File: src/rtl/mux_rr_arbiter.sv
// Round-robin owner of a shared 4:1 gate-level mux.
// Drives the mux select lines and waits for the select path to settle before
// flagging the owner's data as valid. It also bounds how long one owner may keep
// the mux while other requesters are waiting.
// Ports:
//   clk         rising-edge clock
//   reset_n     asynchronous active-low reset
//   req[3:0]    level requests, bit i = mux input i, held until done
//   grant[3:0]  one-hot current owner, 0 when none
//   grant_valid mux output settled and owned by grant
//   address0/1  mux select LSB/MSB (owner index)
module mux_rr_arbiter #(
  parameter int unsigned SETTLE_CYCLES = 2,  // legal 1..15
  parameter int unsigned MAX_HOLD      = 8   // legal 0..255, 0 = no limit
) (
  input  logic       clk,
  input  logic       reset_n,
  input  logic [3:0] req,
  output logic [3:0] grant,
  output logic       grant_valid,
  output logic       address0,
  output logic       address1
);

  localparam int unsigned N_REQ   = 4;
  localparam int unsigned PTR_W   = 2;
  localparam int unsigned SET_W   = 4;
  localparam int unsigned HOLD_W  = 8;

  typedef enum logic [1:0] {S_IDLE, S_SWITCH, S_OWN} state_t;

  state_t              r_state;
  logic [N_REQ-1:0]    r_grant;
  logic                r_valid;
  logic [PTR_W-1:0]    r_addr;
  logic [PTR_W-1:0]    r_ptr;
  logic [SET_W-1:0]    r_settle;
  logic [HOLD_W-1:0]   r_hold;

  logic [N_REQ-1:0]    w_mask;
  logic                w_any;
  logic [PTR_W-1:0]    w_win;
  logic                w_owner_req;
  logic                w_settled;
  logic                w_hold_done;

  // Candidates: while owning, the current owner is never eligible to win.
  assign w_mask      = (r_state == S_OWN) ? (req & ~r_grant) : req;
  assign w_any       = |w_mask;
  assign w_owner_req = |(req & r_grant);
  assign w_settled   = (r_settle == SET_W'(SETTLE_CYCLES - 1));
  // The count keeps running while nobody waits, so a late waiter still forces
  // rotation as soon as it appears once the hold budget is spent.
  assign w_hold_done = (MAX_HOLD != 0) && (r_hold >= HOLD_W'(MAX_HOLD - 1));

  // First set candidate bit searching ptr, ptr+1, ... (mod 4).
  always_comb begin
    w_win = '0;
    for (int k = N_REQ - 1; k >= 0; k--) begin
      if (w_mask[r_ptr + PTR_W'(k)]) w_win = r_ptr + PTR_W'(k);
    end
  end

  // Arbitration FSM with registered outputs.
  always_ff @(posedge clk or negedge reset_n) begin
    if (!reset_n) begin
      r_state  <= S_IDLE;
      r_grant  <= '0;
      r_valid  <= 1'b0;
      r_addr   <= '0;
      r_ptr    <= '0;
      r_settle <= '0;
      r_hold   <= '0;
    end else begin
      case (r_state)
        S_IDLE: begin
          if (w_any) begin
            r_state  <= S_SWITCH;
            r_grant  <= N_REQ'(1) << w_win;
            r_addr   <= w_win;
            r_ptr    <= w_win + PTR_W'(1);
            r_settle <= '0;
          end
        end
        S_SWITCH: begin
          if (!w_owner_req) begin
            r_state <= S_IDLE;
            r_grant <= '0;
          end else if (w_settled) begin
            r_state <= S_OWN;
            r_valid <= 1'b1;
            r_hold  <= '0;
          end else begin
            r_settle <= r_settle + SET_W'(1);
          end
        end
        S_OWN: begin
          if (!w_owner_req || (w_hold_done && w_any)) begin
            r_valid <= 1'b0;
            if (w_any) begin
              r_state  <= S_SWITCH;
              r_grant  <= N_REQ'(1) << w_win;
              r_addr   <= w_win;
              r_ptr    <= w_win + PTR_W'(1);
              r_settle <= '0;
            end else begin
              r_state <= S_IDLE;
              r_grant <= '0;
            end
          end else if (r_hold != {HOLD_W{1'b1}}) begin
            r_hold <= r_hold + HOLD_W'(1);
          end
        end
        default: begin
          r_state <= S_IDLE;
          r_grant <= '0;
          r_valid <= 1'b0;
        end
      endcase
    end
  end

  assign grant       = r_grant;
  assign grant_valid = r_valid;
  assign address0    = r_addr[0];
  assign address1    = r_addr[1];

endmodule

File: config.mk
export PLATFORM = ihp-sg13g2
export DESIGN_NAME = mux_rr_arbiter
export DESIGN_NICKNAME = d
export VERILOG_FILES = /design/src/rtl/mux_rr_arbiter.sv
export SDC_FILE = /design/constraint.sdc
export NUM_CORES = 1
export LEC_CHECK = 0
export BUFFER_PORTS_ARGS = -buffer_cell sg13g2_buf_2
export CAP_MARGIN = 20
export CELL_PAD_IN_SITES_DETAIL_PLACEMENT = 1
export CELL_PAD_IN_SITES_GLOBAL_PLACEMENT = 1
export CORE_MARGIN = 20
export CORE_UTILIZATION = 30
export CTS_BUF_LIST = sg13g2_buf_8 sg13g2_buf_16
export CTS_CLUSTER_SIZE = 6
export DETAILED_ROUTE_END_ITERATION = 10
export PLACE_DENSITY_LB_ADDON = 0.1
export SYNTH_ARGS = -nofsm -noshare
export SYNTH_HDL_FRONTEND = slang
export SYNTH_SLANG_ARGS = --single-unit
export TNS_END_PERCENT = 20
File: constraint.sdc
create_clock -name clk -period 1.9 [get_ports clk]
set_input_delay 0.19 -clock clk [delete_from_list [all_inputs] [get_ports clk]]
set_output_delay 0.19 -clock clk [all_outputs]
set_load 0.02 [all_outputs]
File: ihp-sg13g2_excerpts/config.mk
# From ihp-sg13g2/config.mk (excerpt)
# A value set with ?= is a default, which the design's own settings replace.
export DONT_USE_CELLS += \
sg13g2_lgcp_1 \
sg13g2_sighold \
sg13g2_slgcp_1 \
sg13g2_dfrbp_2
export CORE_MARGIN ?= 17.5
export PLACE_DENSITY ?= 0.65
export MIN_ROUTING_LAYER    ?= Metal2
export MAX_ROUTING_LAYER    ?= Metal5
File: ihp-sg13g2_excerpts/tech.lef
# From ihp-sg13g2/lef/sg13g2_tech.lef (excerpt)
LAYER Metal1
  TYPE ROUTING ;
  DIRECTION HORIZONTAL ;
  PITCH 0.42 ;
  WIDTH 0.16 ;
END Metal1
LAYER Metal2
  TYPE ROUTING ;
  DIRECTION VERTICAL ;
  PITCH 0.48 ;
  WIDTH 0.20 ;
END Metal2
LAYER Metal3
  TYPE ROUTING ;
  DIRECTION HORIZONTAL ;
  PITCH 0.42 ;
  WIDTH 0.20 ;
END Metal3
LAYER Metal4
  TYPE ROUTING ;
  DIRECTION VERTICAL ;
  PITCH 0.48 ;
  WIDTH 0.20 ;
END Metal4
LAYER Metal5
  TYPE ROUTING ;
  DIRECTION HORIZONTAL ;
  PITCH 0.42 ;
  WIDTH 0.20 ;
END Metal5
# From ihp-sg13g2/lef/sg13g2_stdcell.lef (excerpt)
SITE CoreSite
  CLASS CORE ;
  SIZE 0.48 BY 3.78 ;
END CoreSite
File: ihp-sg13g2_excerpts/setRC.tcl
# From ihp-sg13g2/setRC.tcl (excerpt)
# kohm/um and pF/um, for estimates until the routed wires are extracted.
set_layer_rc -layer Metal2 -resistance 2.53519E-03 -capacitance 1.69121E-04
set_layer_rc -layer Metal3 -resistance 1.54329E-03 -capacitance 1.82832E-04
set_layer_rc -layer Metal4 -resistance 6.31424E-04 -capacitance 1.66454E-04
set_layer_rc -layer Metal5 -resistance 6.84051E-04 -capacitance 8.57431E-05
set_wire_rc -signal -resistance 2.07259E-03 -capacitance 1.73072E-04
set_wire_rc -clock -resistance 2.48603E-03 -capacitance 1.44812E-04
File: ihp-sg13g2_excerpts/cells.lib
/* Parts of the Liberty data used for synthesis and timing (excerpt, values as in the source).
   Cells: for some kinds of gate, the type with the most instances after synthesis. Some cells of
   the worst setup path after layout are included. Some of that path's arcs have their delay table,
   with only the index points near the path's slews and loads. Where several tables fit an arc's
   edges, the slowest sets its delay; tables that set no delay on this path are left out. Further
   tables are examples, with their first few index points only. Everything else is left out. */
/* ihp-sg13g2/lib/sg13g2_stdcell_typ_1p20V_25C.lib */
library (sg13g2_stdcell_typ_1p20V_25C) {
  delay_model : table_lookup;
  capacitive_load_unit (1,pf);
  leakage_power_unit : "1pW";
  time_unit : "1ns";
  voltage_unit : "1V";
  input_threshold_pct_fall : 50;
  input_threshold_pct_rise : 50;
  nom_temperature : 25;
  nom_voltage : 1.2;
  output_threshold_pct_fall : 50;
  output_threshold_pct_rise : 50;
  slew_lower_threshold_pct_fall : 20;
  slew_lower_threshold_pct_rise : 20;
  slew_upper_threshold_pct_fall : 80;
  slew_upper_threshold_pct_rise : 80;
  operating_conditions (sg13g2_stdcell_typ_1p20V_25C) {
    process : 1;
    temperature : 25;
    voltage : 1.2;
  }
  power_lut_template (POWER_7x7ds1) {
    variable_1 : input_transition_time;
    variable_2 : total_output_net_capacitance;
  }
  lu_table_template (TIMING_DELAY_7x7ds1) {
    variable_1 : input_net_transition;
    variable_2 : total_output_net_capacitance;
  }
  power_lut_template (passive_POWER_7x1ds1) {
    variable_1 : input_transition_time;
  }
  cell (sg13g2_a21oi_1) {
    area : 9.072;
    pin (Y) {
      direction : "output";
      function : "!((A1*A2)+B1)";
      max_capacitance : 0.3;
      timing () {
        related_pin : "A1";
        timing_sense : negative_unate;
        timing_type : combinational;
        cell_fall (TIMING_DELAY_7x7ds1) {
          index_1 ("0.0966, 0.174, 0.3294");
          index_2 ("0.001, 0.0234");
          values ( \
            "0.0686326, 0.176287", \
            "0.0868663, 0.213236", \
            "0.112125, 0.271752" \
          );
        }
      }
    }
    pin (A1) {
      direction : "input";
      capacitance : 0.00301392;
      rise_capacitance : 0.00298592;
      fall_capacitance : 0.00304192;
    }
    pin (A2) {
      direction : "input";
      capacitance : 0.00304949;
      rise_capacitance : 0.00309582;
      fall_capacitance : 0.00300316;
    }
    pin (B1) {
      direction : "input";
      capacitance : 0.00287829;
      rise_capacitance : 0.0029488;
      fall_capacitance : 0.00280779;
    }
  }
  cell (sg13g2_a221oi_1) {
    area : 14.5152;
    pin (Y) {
      direction : "output";
      function : "!((A1*A2)+(B1*B2)+C1)";
      max_capacitance : 0.3;
      timing () {
        related_pin : "A1";
        timing_sense : negative_unate;
        timing_type : combinational;
        when : "(A2 * B1 * !B2 * !C1)";
        cell_rise (TIMING_DELAY_7x7ds1) {
          index_1 ("0.0966, 0.174, 0.3294");
          index_2 ("0.0234, 0.039");
          values ( \
            "0.3378, 0.475713", \
            "0.360753, 0.498959", \
            "0.401952, 0.541986" \
          );
        }
      }
    }
    pin (A1) {
      direction : "input";
      capacitance : 0.00296655;
      rise_capacitance : 0.00294125;
      fall_capacitance : 0.00299185;
    }
    pin (A2) {
      direction : "input";
      capacitance : 0.00300247;
      rise_capacitance : 0.00305076;
      fall_capacitance : 0.00295419;
    }
    pin (B1) {
      direction : "input";
      capacitance : 0.00292453;
      rise_capacitance : 0.00291621;
      fall_capacitance : 0.00293285;
    }
    pin (B2) {
      direction : "input";
      capacitance : 0.00302059;
      rise_capacitance : 0.00308525;
      fall_capacitance : 0.00295594;
    }
    pin (C1) {
      direction : "input";
      capacitance : 0.0028559;
      rise_capacitance : 0.00293337;
      fall_capacitance : 0.00277843;
    }
  }
  cell (sg13g2_dfrbpq_1) {
    area : 48.9888;
    cell_leakage_power : 510.516;
    pin (Q) {
      direction : "output";
      function : "IQ";
      max_capacitance : 0.3;
      timing () {
        related_pin : "CLK";
        timing_sense : non_unate;
        timing_type : rising_edge;
        cell_rise (TIMING_DELAY_7x7ds1) {
          index_1 ("0.0186, 0.0966");
          index_2 ("0.001, 0.0234, 0.039");
          values ( \
            "0.156312, 0.221556, 0.264872", \
            "0.193883, 0.259702, 0.303134" \
          );
        }
      }
    }
    pin (CLK) {
      direction : "input";
      capacitance : 0.00276968;
      rise_capacitance : 0.00296935;
      fall_capacitance : 0.00253673;
      internal_power () {
        rise_power (passive_POWER_7x1ds1) {
          index_1 ("0.0186, 0.0966, 0.174");
          values ( \
            "0.0110468, 0.0106605, 0.0106869" \
          );
        }
      }
    }
    pin (D) {
      direction : "input";
      capacitance : 0.00141962;
      rise_capacitance : 0.00140953;
      fall_capacitance : 0.00142972;
    }
    pin (RESET_B) {
      direction : "input";
      capacitance : 0.00508666;
      rise_capacitance : 0.00509659;
      fall_capacitance : 0.00507838;
    }
    ff (IQ,IQN) {
      clear : "RESET_B'";
      clocked_on : "CLK";
      next_state : "D";
    }
  }
  cell (sg13g2_inv_1) {
    area : 5.4432;
    cell_leakage_power : 63.0032;
    pin (Y) {
      direction : "output";
      function : "!(A)";
      max_capacitance : 0.3;
    }
    pin (A) {
      direction : "input";
      capacitance : 0.00286745;
      rise_capacitance : 0.0029192;
      fall_capacitance : 0.00281571;
    }
  }
  cell (sg13g2_nand2_1) {
    area : 7.2576;
    cell_leakage_power : 81.2456;
    pin (Y) {
      direction : "output";
      function : "!(A*B)";
      max_capacitance : 0.3;
      internal_power () {
        related_pin : "B";
        rise_power (POWER_7x7ds1) {
          index_1 ("0.0186, 0.0966, 0.174");
          index_2 ("0.001, 0.0234, 0.039");
          values ( \
            "0.00191815, 0.00206323, 0.00203896", \
            "0.00176814, 0.00192937, 0.00193448", \
            "0.00188254, 0.00186873, 0.00190522" \
          );
        }
      }
    }
    pin (A) {
      direction : "input";
      capacitance : 0.00288593;
      rise_capacitance : 0.00292764;
      fall_capacitance : 0.00284422;
    }
    pin (B) {
      direction : "input";
      capacitance : 0.00297812;
      rise_capacitance : 0.00309603;
      fall_capacitance : 0.0028602;
    }
  }
  cell (sg13g2_nand2b_2) {
    area : 14.5152;
    pin (Y) {
      direction : "output";
      function : "!(!A_N*B)";
      max_capacitance : 0.6;
      timing () {
        related_pin : "A_N";
        timing_sense : positive_unate;
        timing_type : combinational;
        cell_rise (TIMING_DELAY_7x7ds1) {
          index_1 ("0.3294, 0.6408, 1.263");
          index_2 ("0.001, 0.0468, 0.078");
          values ( \
            "0.172589, 0.24539, 0.288625", \
            "0.227716, 0.306691, 0.349367", \
            "0.300297, 0.393859, 0.437776" \
          );
        }
      }
    }
    pin (A_N) {
      direction : "input";
      capacitance : 0.00219968;
      rise_capacitance : 0.00223209;
      fall_capacitance : 0.00216728;
    }
    pin (B) {
      direction : "input";
      capacitance : 0.00561566;
      rise_capacitance : 0.00570838;
      fall_capacitance : 0.00552294;
    }
  }
  cell (sg13g2_nor2_1) {
    area : 7.2576;
    cell_leakage_power : 82.9235;
    pin (Y) {
      direction : "output";
      function : "!(A+B)";
      max_capacitance : 0.3;
    }
    pin (A) {
      direction : "input";
      capacitance : 0.00304068;
      rise_capacitance : 0.00301218;
      fall_capacitance : 0.00306918;
    }
    pin (B) {
      direction : "input";
      capacitance : 0.00291906;
      rise_capacitance : 0.00299277;
      fall_capacitance : 0.00284534;
    }
  }
  cell (sg13g2_nor2b_1) {
    area : 9.072;
    pin (Y) {
      direction : "output";
      function : "!(A+!B_N)";
      max_capacitance : 0.3;
      timing () {
        related_pin : "B_N";
        timing_sense : positive_unate;
        timing_type : combinational;
        cell_rise (TIMING_DELAY_7x7ds1) {
          index_1 ("0.0186, 0.0966, 0.174");
          index_2 ("0.001, 0.0234");
          values ( \
            "0.0718906, 0.203199", \
            "0.105429, 0.236985", \
            "0.126989, 0.258726" \
          );
        }
      }
    }
    pin (A) {
      direction : "input";
      capacitance : 0.00292348;
      rise_capacitance : 0.00299738;
      fall_capacitance : 0.00284958;
    }
    pin (B_N) {
      direction : "input";
      capacitance : 0.00226593;
      rise_capacitance : 0.00229613;
      fall_capacitance : 0.00223574;
    }
  }
  cell (sg13g2_o21ai_1) {
    area : 9.072;
    cell_leakage_power : 126.64;
    pin (Y) {
      direction : "output";
      function : "!((A1+A2)*B1)";
      max_capacitance : 0.3;
    }
    pin (A1) {
      direction : "input";
      capacitance : 0.00337155;
      rise_capacitance : 0.00346418;
      fall_capacitance : 0.00327892;
    }
    pin (A2) {
      direction : "input";
      capacitance : 0.0033406;
      rise_capacitance : 0.00352754;
      fall_capacitance : 0.00315366;
    }
    pin (B1) {
      direction : "input";
      capacitance : 0.00320963;
      rise_capacitance : 0.00329962;
      fall_capacitance : 0.00311964;
    }
  }
  cell (sg13g2_or2_1) {
    area : 9.072;
    pin (X) {
      direction : "output";
      function : "(A+B)";
      max_capacitance : 0.3;
      timing () {
        related_pin : "A";
        timing_sense : positive_unate;
        timing_type : combinational;
        cell_rise (TIMING_DELAY_7x7ds1) {
          index_1 ("0.0186, 0.0966, 0.174");
          index_2 ("0.001, 0.0234");
          values ( \
            "0.0563667, 0.122341", \
            "0.0935304, 0.160028", \
            "0.117497, 0.184864" \
          );
        }
      }
    }
    pin (A) {
      direction : "input";
      capacitance : 0.00246875;
      rise_capacitance : 0.0024593;
      fall_capacitance : 0.00247819;
    }
    pin (B) {
      direction : "input";
      capacitance : 0.00229712;
      rise_capacitance : 0.00234896;
      fall_capacitance : 0.00224527;
    }
  }
}
Cells and area after synthesis, for the excerpt's cell types --
Cells by type:
- dfrbpq_1 | count 23, total area 1126.7 sq um
- nand2_1 | count 18, total area 130.6 sq um
- inv_1 | count 16, total area 87.1 sq um
- o21ai_1 | count 14, total area 127.0 sq um
- nor2_1 | count 11, total area 79.8 sq um
- a21oi_1 | count 10, total area 90.7 sq um
- nor2b_1 | count 6, total area 54.4 sq um
- or2_1 | count 2, total area 18.1 sq um
- a221oi_1 | count 1, total area 14.5 sq um
- nand2b_2 | count 1, total area 14.5 sq um
- types not in the excerpt (20) | count 56, total area 643.7 sq um
- all cells | count 158, total area 2387.4 sq um

Cell delays on the worst setup path of the routed design --
With extracted wires. A load is pins plus wire; the timer also models wire resistance, so a delay can differ from the table's value at that load.
Start of the path: kind register to register, clock arrival at the launching flip-flop 0.1432 ns
Arc by arc:
- dfrbpq_1 | pins CLK -> Q, transitions rise -> rise, input wire delay 0.0000 ns, slew at the input 0.0290 ns, fanout 5, load capacitance 0.0181 pF, arc delay 0.2110 ns
- nor2b_1 | pins B_N -> Y, transitions rise -> rise, input wire delay 0.0001 ns, slew at the input 0.0811 ns, fanout 3, load capacitance 0.0142 pF, arc delay 0.1760 ns
- or2_1 | pins A -> X, transitions rise -> rise, input wire delay 0.0001 ns, slew at the input 0.1382 ns, fanout 2, load capacitance 0.0098 pF, arc delay 0.1328 ns
- nand2_1 | pins B -> Y, transitions rise -> fall, input wire delay 0.0001 ns, slew at the input 0.0519 ns, fanout 3, load capacitance 0.0139 pF, arc delay 0.1020 ns
- a221oi_1 | pins A1 -> Y, transitions fall -> rise, input wire delay 0.0001 ns, slew at the input 0.1089 ns, fanout 6, load capacitance 0.0297 pF, arc delay 0.3973 ns
- nand2b_2 | pins A_N -> Y, transitions rise -> rise, input wire delay 0.0000 ns, slew at the input 0.4213 ns, fanout 7, load capacitance 0.0378 pF, arc delay 0.2484 ns
- a21oi_1 | pins A1 -> Y, transitions rise -> fall, input wire delay 0.0008 ns, slew at the input 0.1039 ns, fanout 1, load capacitance 0.0028 pF, arc delay 0.0792 ns
At the end point: data arrival time 1.4912 ns, data required time 1.9190 ns, path slack 0.4278 ns

==> results.sh <==
export IMPL_fill_cells=551
export IMPL_fin_area_mm2=0.00263
export IMPL_syn2layout_area_growth_pct=9.95
export IMPL_grt_pass1_vias=1204
export IMPL_num_io_pins=13
export IMPL_p_int_mw=1.31
export IMPL_multi_input_area_mm2=0.00114
export IMPL_fmaxAchievable_mhz=679
export IMPL_grt_busiest_layer="Metal2"
export IMPL_place_area_mm2=0.00250
export IMPL_n_antenna_cell=0
export IMPL_initial_core_util_pct=32.3
export IMPL_core_mm2=0.00738
export IMPL_cts_buffer_depth=2
export IMPL_end_kind="register"
export IMPL_cts_tree="built"
export IMPL_drc=0
export IMPL_die_area_mm2=0.0167
export IMPL_hpwl_mm=3.54
export IMPL_post_cts_setup_buffers=0
export IMPL_syn_area_per_cell_um2=15.1
export IMPL_post_route_period_util_pct=77.5
export IMPL_first_iter_violations=43
export IMPL_clk_pin_slew_worst_paths_ns=0.03
export IMPL_grtUsageTotal_pct=3.99
export IMPL_seq_power_share_pct=55.4
export IMPL_final_net_count=186
export IMPL_cp_arrival_ns=1.49
export IMPL_hold_buffers=0
export IMPL_synth_seq_cells=23
export IMPL_post_drt_wl_per_cell_um=25.3
export IMPL_synth_top_area_share_pct=47.2
export IMPL_slowest_delay_ns=0.40
export IMPL_fin_cells=179
export IMPL_p_per_area_mw_per_mm2=701
export IMPL_clock_sinks=23
export IMPL_h_tree_depth=2
export IMPL_die_h_um=129
export IMPL_grt_antenna_before_repair=0
export IMPL_yosysTopAreaCell="dfrbpq_1"
export IMPL_max_slew_margin_rel_pct=83.2
export IMPL_dr_total_vias=1129
export IMPL_critical_path_class="register to register"
export IMPL_gr_usage_metal3_pct=6.77
export IMPL_ant_nets=0
export IMPL_dp_cells=173
export IMPL_die_x_um=129
export IMPL_leakage_nw=288
export IMPL_status="completed"
export IMPL_grt_start_max_net_pins=9
export IMPL_wl_mm=4.53
export IMPL_grt_ovfl_total=0
export IMPL_use_metal2_pct=9.48
export IMPL_tap_cells=0
export IMPL_cp_startpoint="r_state[1]"
export IMPL_vias_per_cell=6.31
export IMPL_worstPathRequired_ns=1.92
export IMPL_wl_metal4_um=12
export IMPL_layout_setup_ws_ns=0.428
export IMPL_cts_buffers=5
export IMPL_rsz0062_at_grt="no"
export IMPL_syn_inst=158
export IMPL_dr_pass1_iters=4
export IMPL_worstMarginPinSlew_ns=0.421
export IMPL_crit_slowest_cell="a221oi_1"
export IMPL_cts_resized_gates=0
export IMPL_syn_nets=164
export IMPL_rows=22
export IMPL_min_path_type="primary input to asynchronous set/reset pin"
export IMPL_setup_viol=0
export IMPL_p_comb_share_pct=27.3
export IMPL_power_switching_uw=530
export IMPL_grt_pass1_wl_mm=7.24
export IMPL_clock_root_buffer="buf_8"
export IMPL_yosysSeqAreaShare_pct=47.2
export IMPL_maxSlewViolCount=0
export IMPL_tns_ns=0
export IMPL_dpl_worst_slack_ns=0.365
export IMPL_regArea_mm2=0.00113
export IMPL_maxCapViolations=0
export IMPL_insertion_delay_ns=0.14
export IMPL_drive_gt1_share_pct=12.8
export IMPL_period_needed_ns=1.47
export IMPL_hold_viol_final=0
export IMPL_yosys_top_cells_area="dfrbpq_1 47%, nand2_1 5.5%, o21ai_1 5.3%"
export IMPL_path_cells="nor2b_1, or2_1, nand2_1, a221oi_1, nand2b_2, a21oi_1"
export IMPL_hold_ws_ns=0.278
export IMPL_yosysUniqueCellTypes=30
export IMPL_startpoint_type="register"
export IMPL_drv_fanout=0
export IMPL_cp_max_fo=7
export IMPL_portBuffers=12
export IMPL_r2r_start="r_state[1]"
export IMPL_netSwitchingFraction_pct=28.8
export IMPL_ir_worst_vdd_mv=3.74
export IMPL_dr_wl_metal3_mm=2.11
export IMPL_pwr_share_clk_pct=17.3
export IMPL_grtUsagemetal4_pct=0
export IMPL_syn_area_mm2=0.00239
export IMPL_clock_skew_ns=0.00278
export IMPL_gp_congestion=0.466
export IMPL_ys_warn_count=1
export IMPL_wl_metal2_mm=2.41
-- path summary, 6_finish.rpt --
path                                to  slack, ns  depth (start not counted)
setup reg to reg             r_hold[6]       0.43                          6
setup / recovery             r_hold[6]       0.43                          6
hold reg to reg            grant_valid       0.30                          2
min in group clk           grant_valid       0.30                          2
max in group asynchronous    r_addr[0]       1.17                          3
hold / removal               r_hold[7]       0.28                          1
-- synth_stat cells --
cell type / instances
nand2b_2: 1
nand4_1: 1
a21oi_1: 10
nor2_1: 11
buf_4: 2
or2_1: 2
nor3_2: 1
nor4_2: 1
or3_1: 2
a22oi_1: 10
and2_1: 6
a21oi_2: 1
inv_1: 16
nand2b_1: 5
nand3b_1: 4
nor2b_1: 6
nand3_1: 6
and3_2: 1
dfrbpq_1: 23
nor4_1: 3
nor3_1: 1
buf_2: 1
a21o_1: 4
or4_1: 1
nor2_2: 1
xnor2_1: 3
nand2_1: 18
o21ai_1: 14
a221oi_1: 1
xor2_1: 2
-- cells in the final DEF, fill, tap and decap left out, drive strengths merged --
master	n
dfrbpq	23
buf	23
nand2	18
inv	17
o21ai	14
nor2	12
a21oi	11
a22oi	10
nor2b	6
nand3	6
and2	6
nand2b	6
nand3b	4
a21o	4
nor4	4
xnor2	3
or2	2
or3	2
xor2	2
nor3	2
and3	1
or4	1
a221oi	1
nand4	1
-- per-stage QoR --
step,utilization [%],power [mW]
2_1_floorplan,-,1.37
3_3_place_gp,33.9,1.53
3_5_place_dp,33.9,1.54
4_1_cts,35.6,1.86
5_1_grt,35.6,1.95
6_report,35.6,1.84
-- power groups by stage --
stage	Clock [mW]	Combinational, mW	Sequential [mW]
CTS	0.325	0.514	1.02
detailed placement	0	0.511	1.03
finish	0.319	0.502	1.02
floorplan	0	0.335	1.03
global route	0.344	0.572	1.04
global placement	0	0.502	1.03
-- sequential cells by signal, summed over array words and instances (netlist names) --
name / cells
grant_valid: 1
r_ptr: 2
r_state: 2
r_addr: 2
grant: 4
r_settle: 4
r_hold: 8
-- layout make-up --
| class | count | area share [%] |
|---|---|---|
| multi-input cells | 116 | 43.3 |
| flip-flops and latches | 23 | 42.9 |
| clock buffers | 5 | 4.49 |
| clock inverters | 1 | 0.207 |
| repair buffers | 18 | 5.81 |
| inverters | 16 | 3.32 |
-- logic make-up after synthesis --
logic type      after synthesis  synth area share, %
simple gates                 71                 27.5
flops                        23                 47.2
compound gates               40                 17.0
buf+inv                      19                 5.24
xor+xnor                      5                 3.04
-- layer usage --
metal   share of wire [%]  up-vias
Metal3                 47        8
Metal2                 53      518
Metal1                  -      603
Metal4               0.26        0
Metal5                  0        -
-- critical path: cells and delay by family (launching register included) --
kind / cells / cell delay (ns)
DFF: 1 / 0.21
and+or+nand+nor: 4 / 0.66
AOI/OAI and AO/OA: 2 / 0.48
No activity file was read; power rests on OpenSTA's default activity.
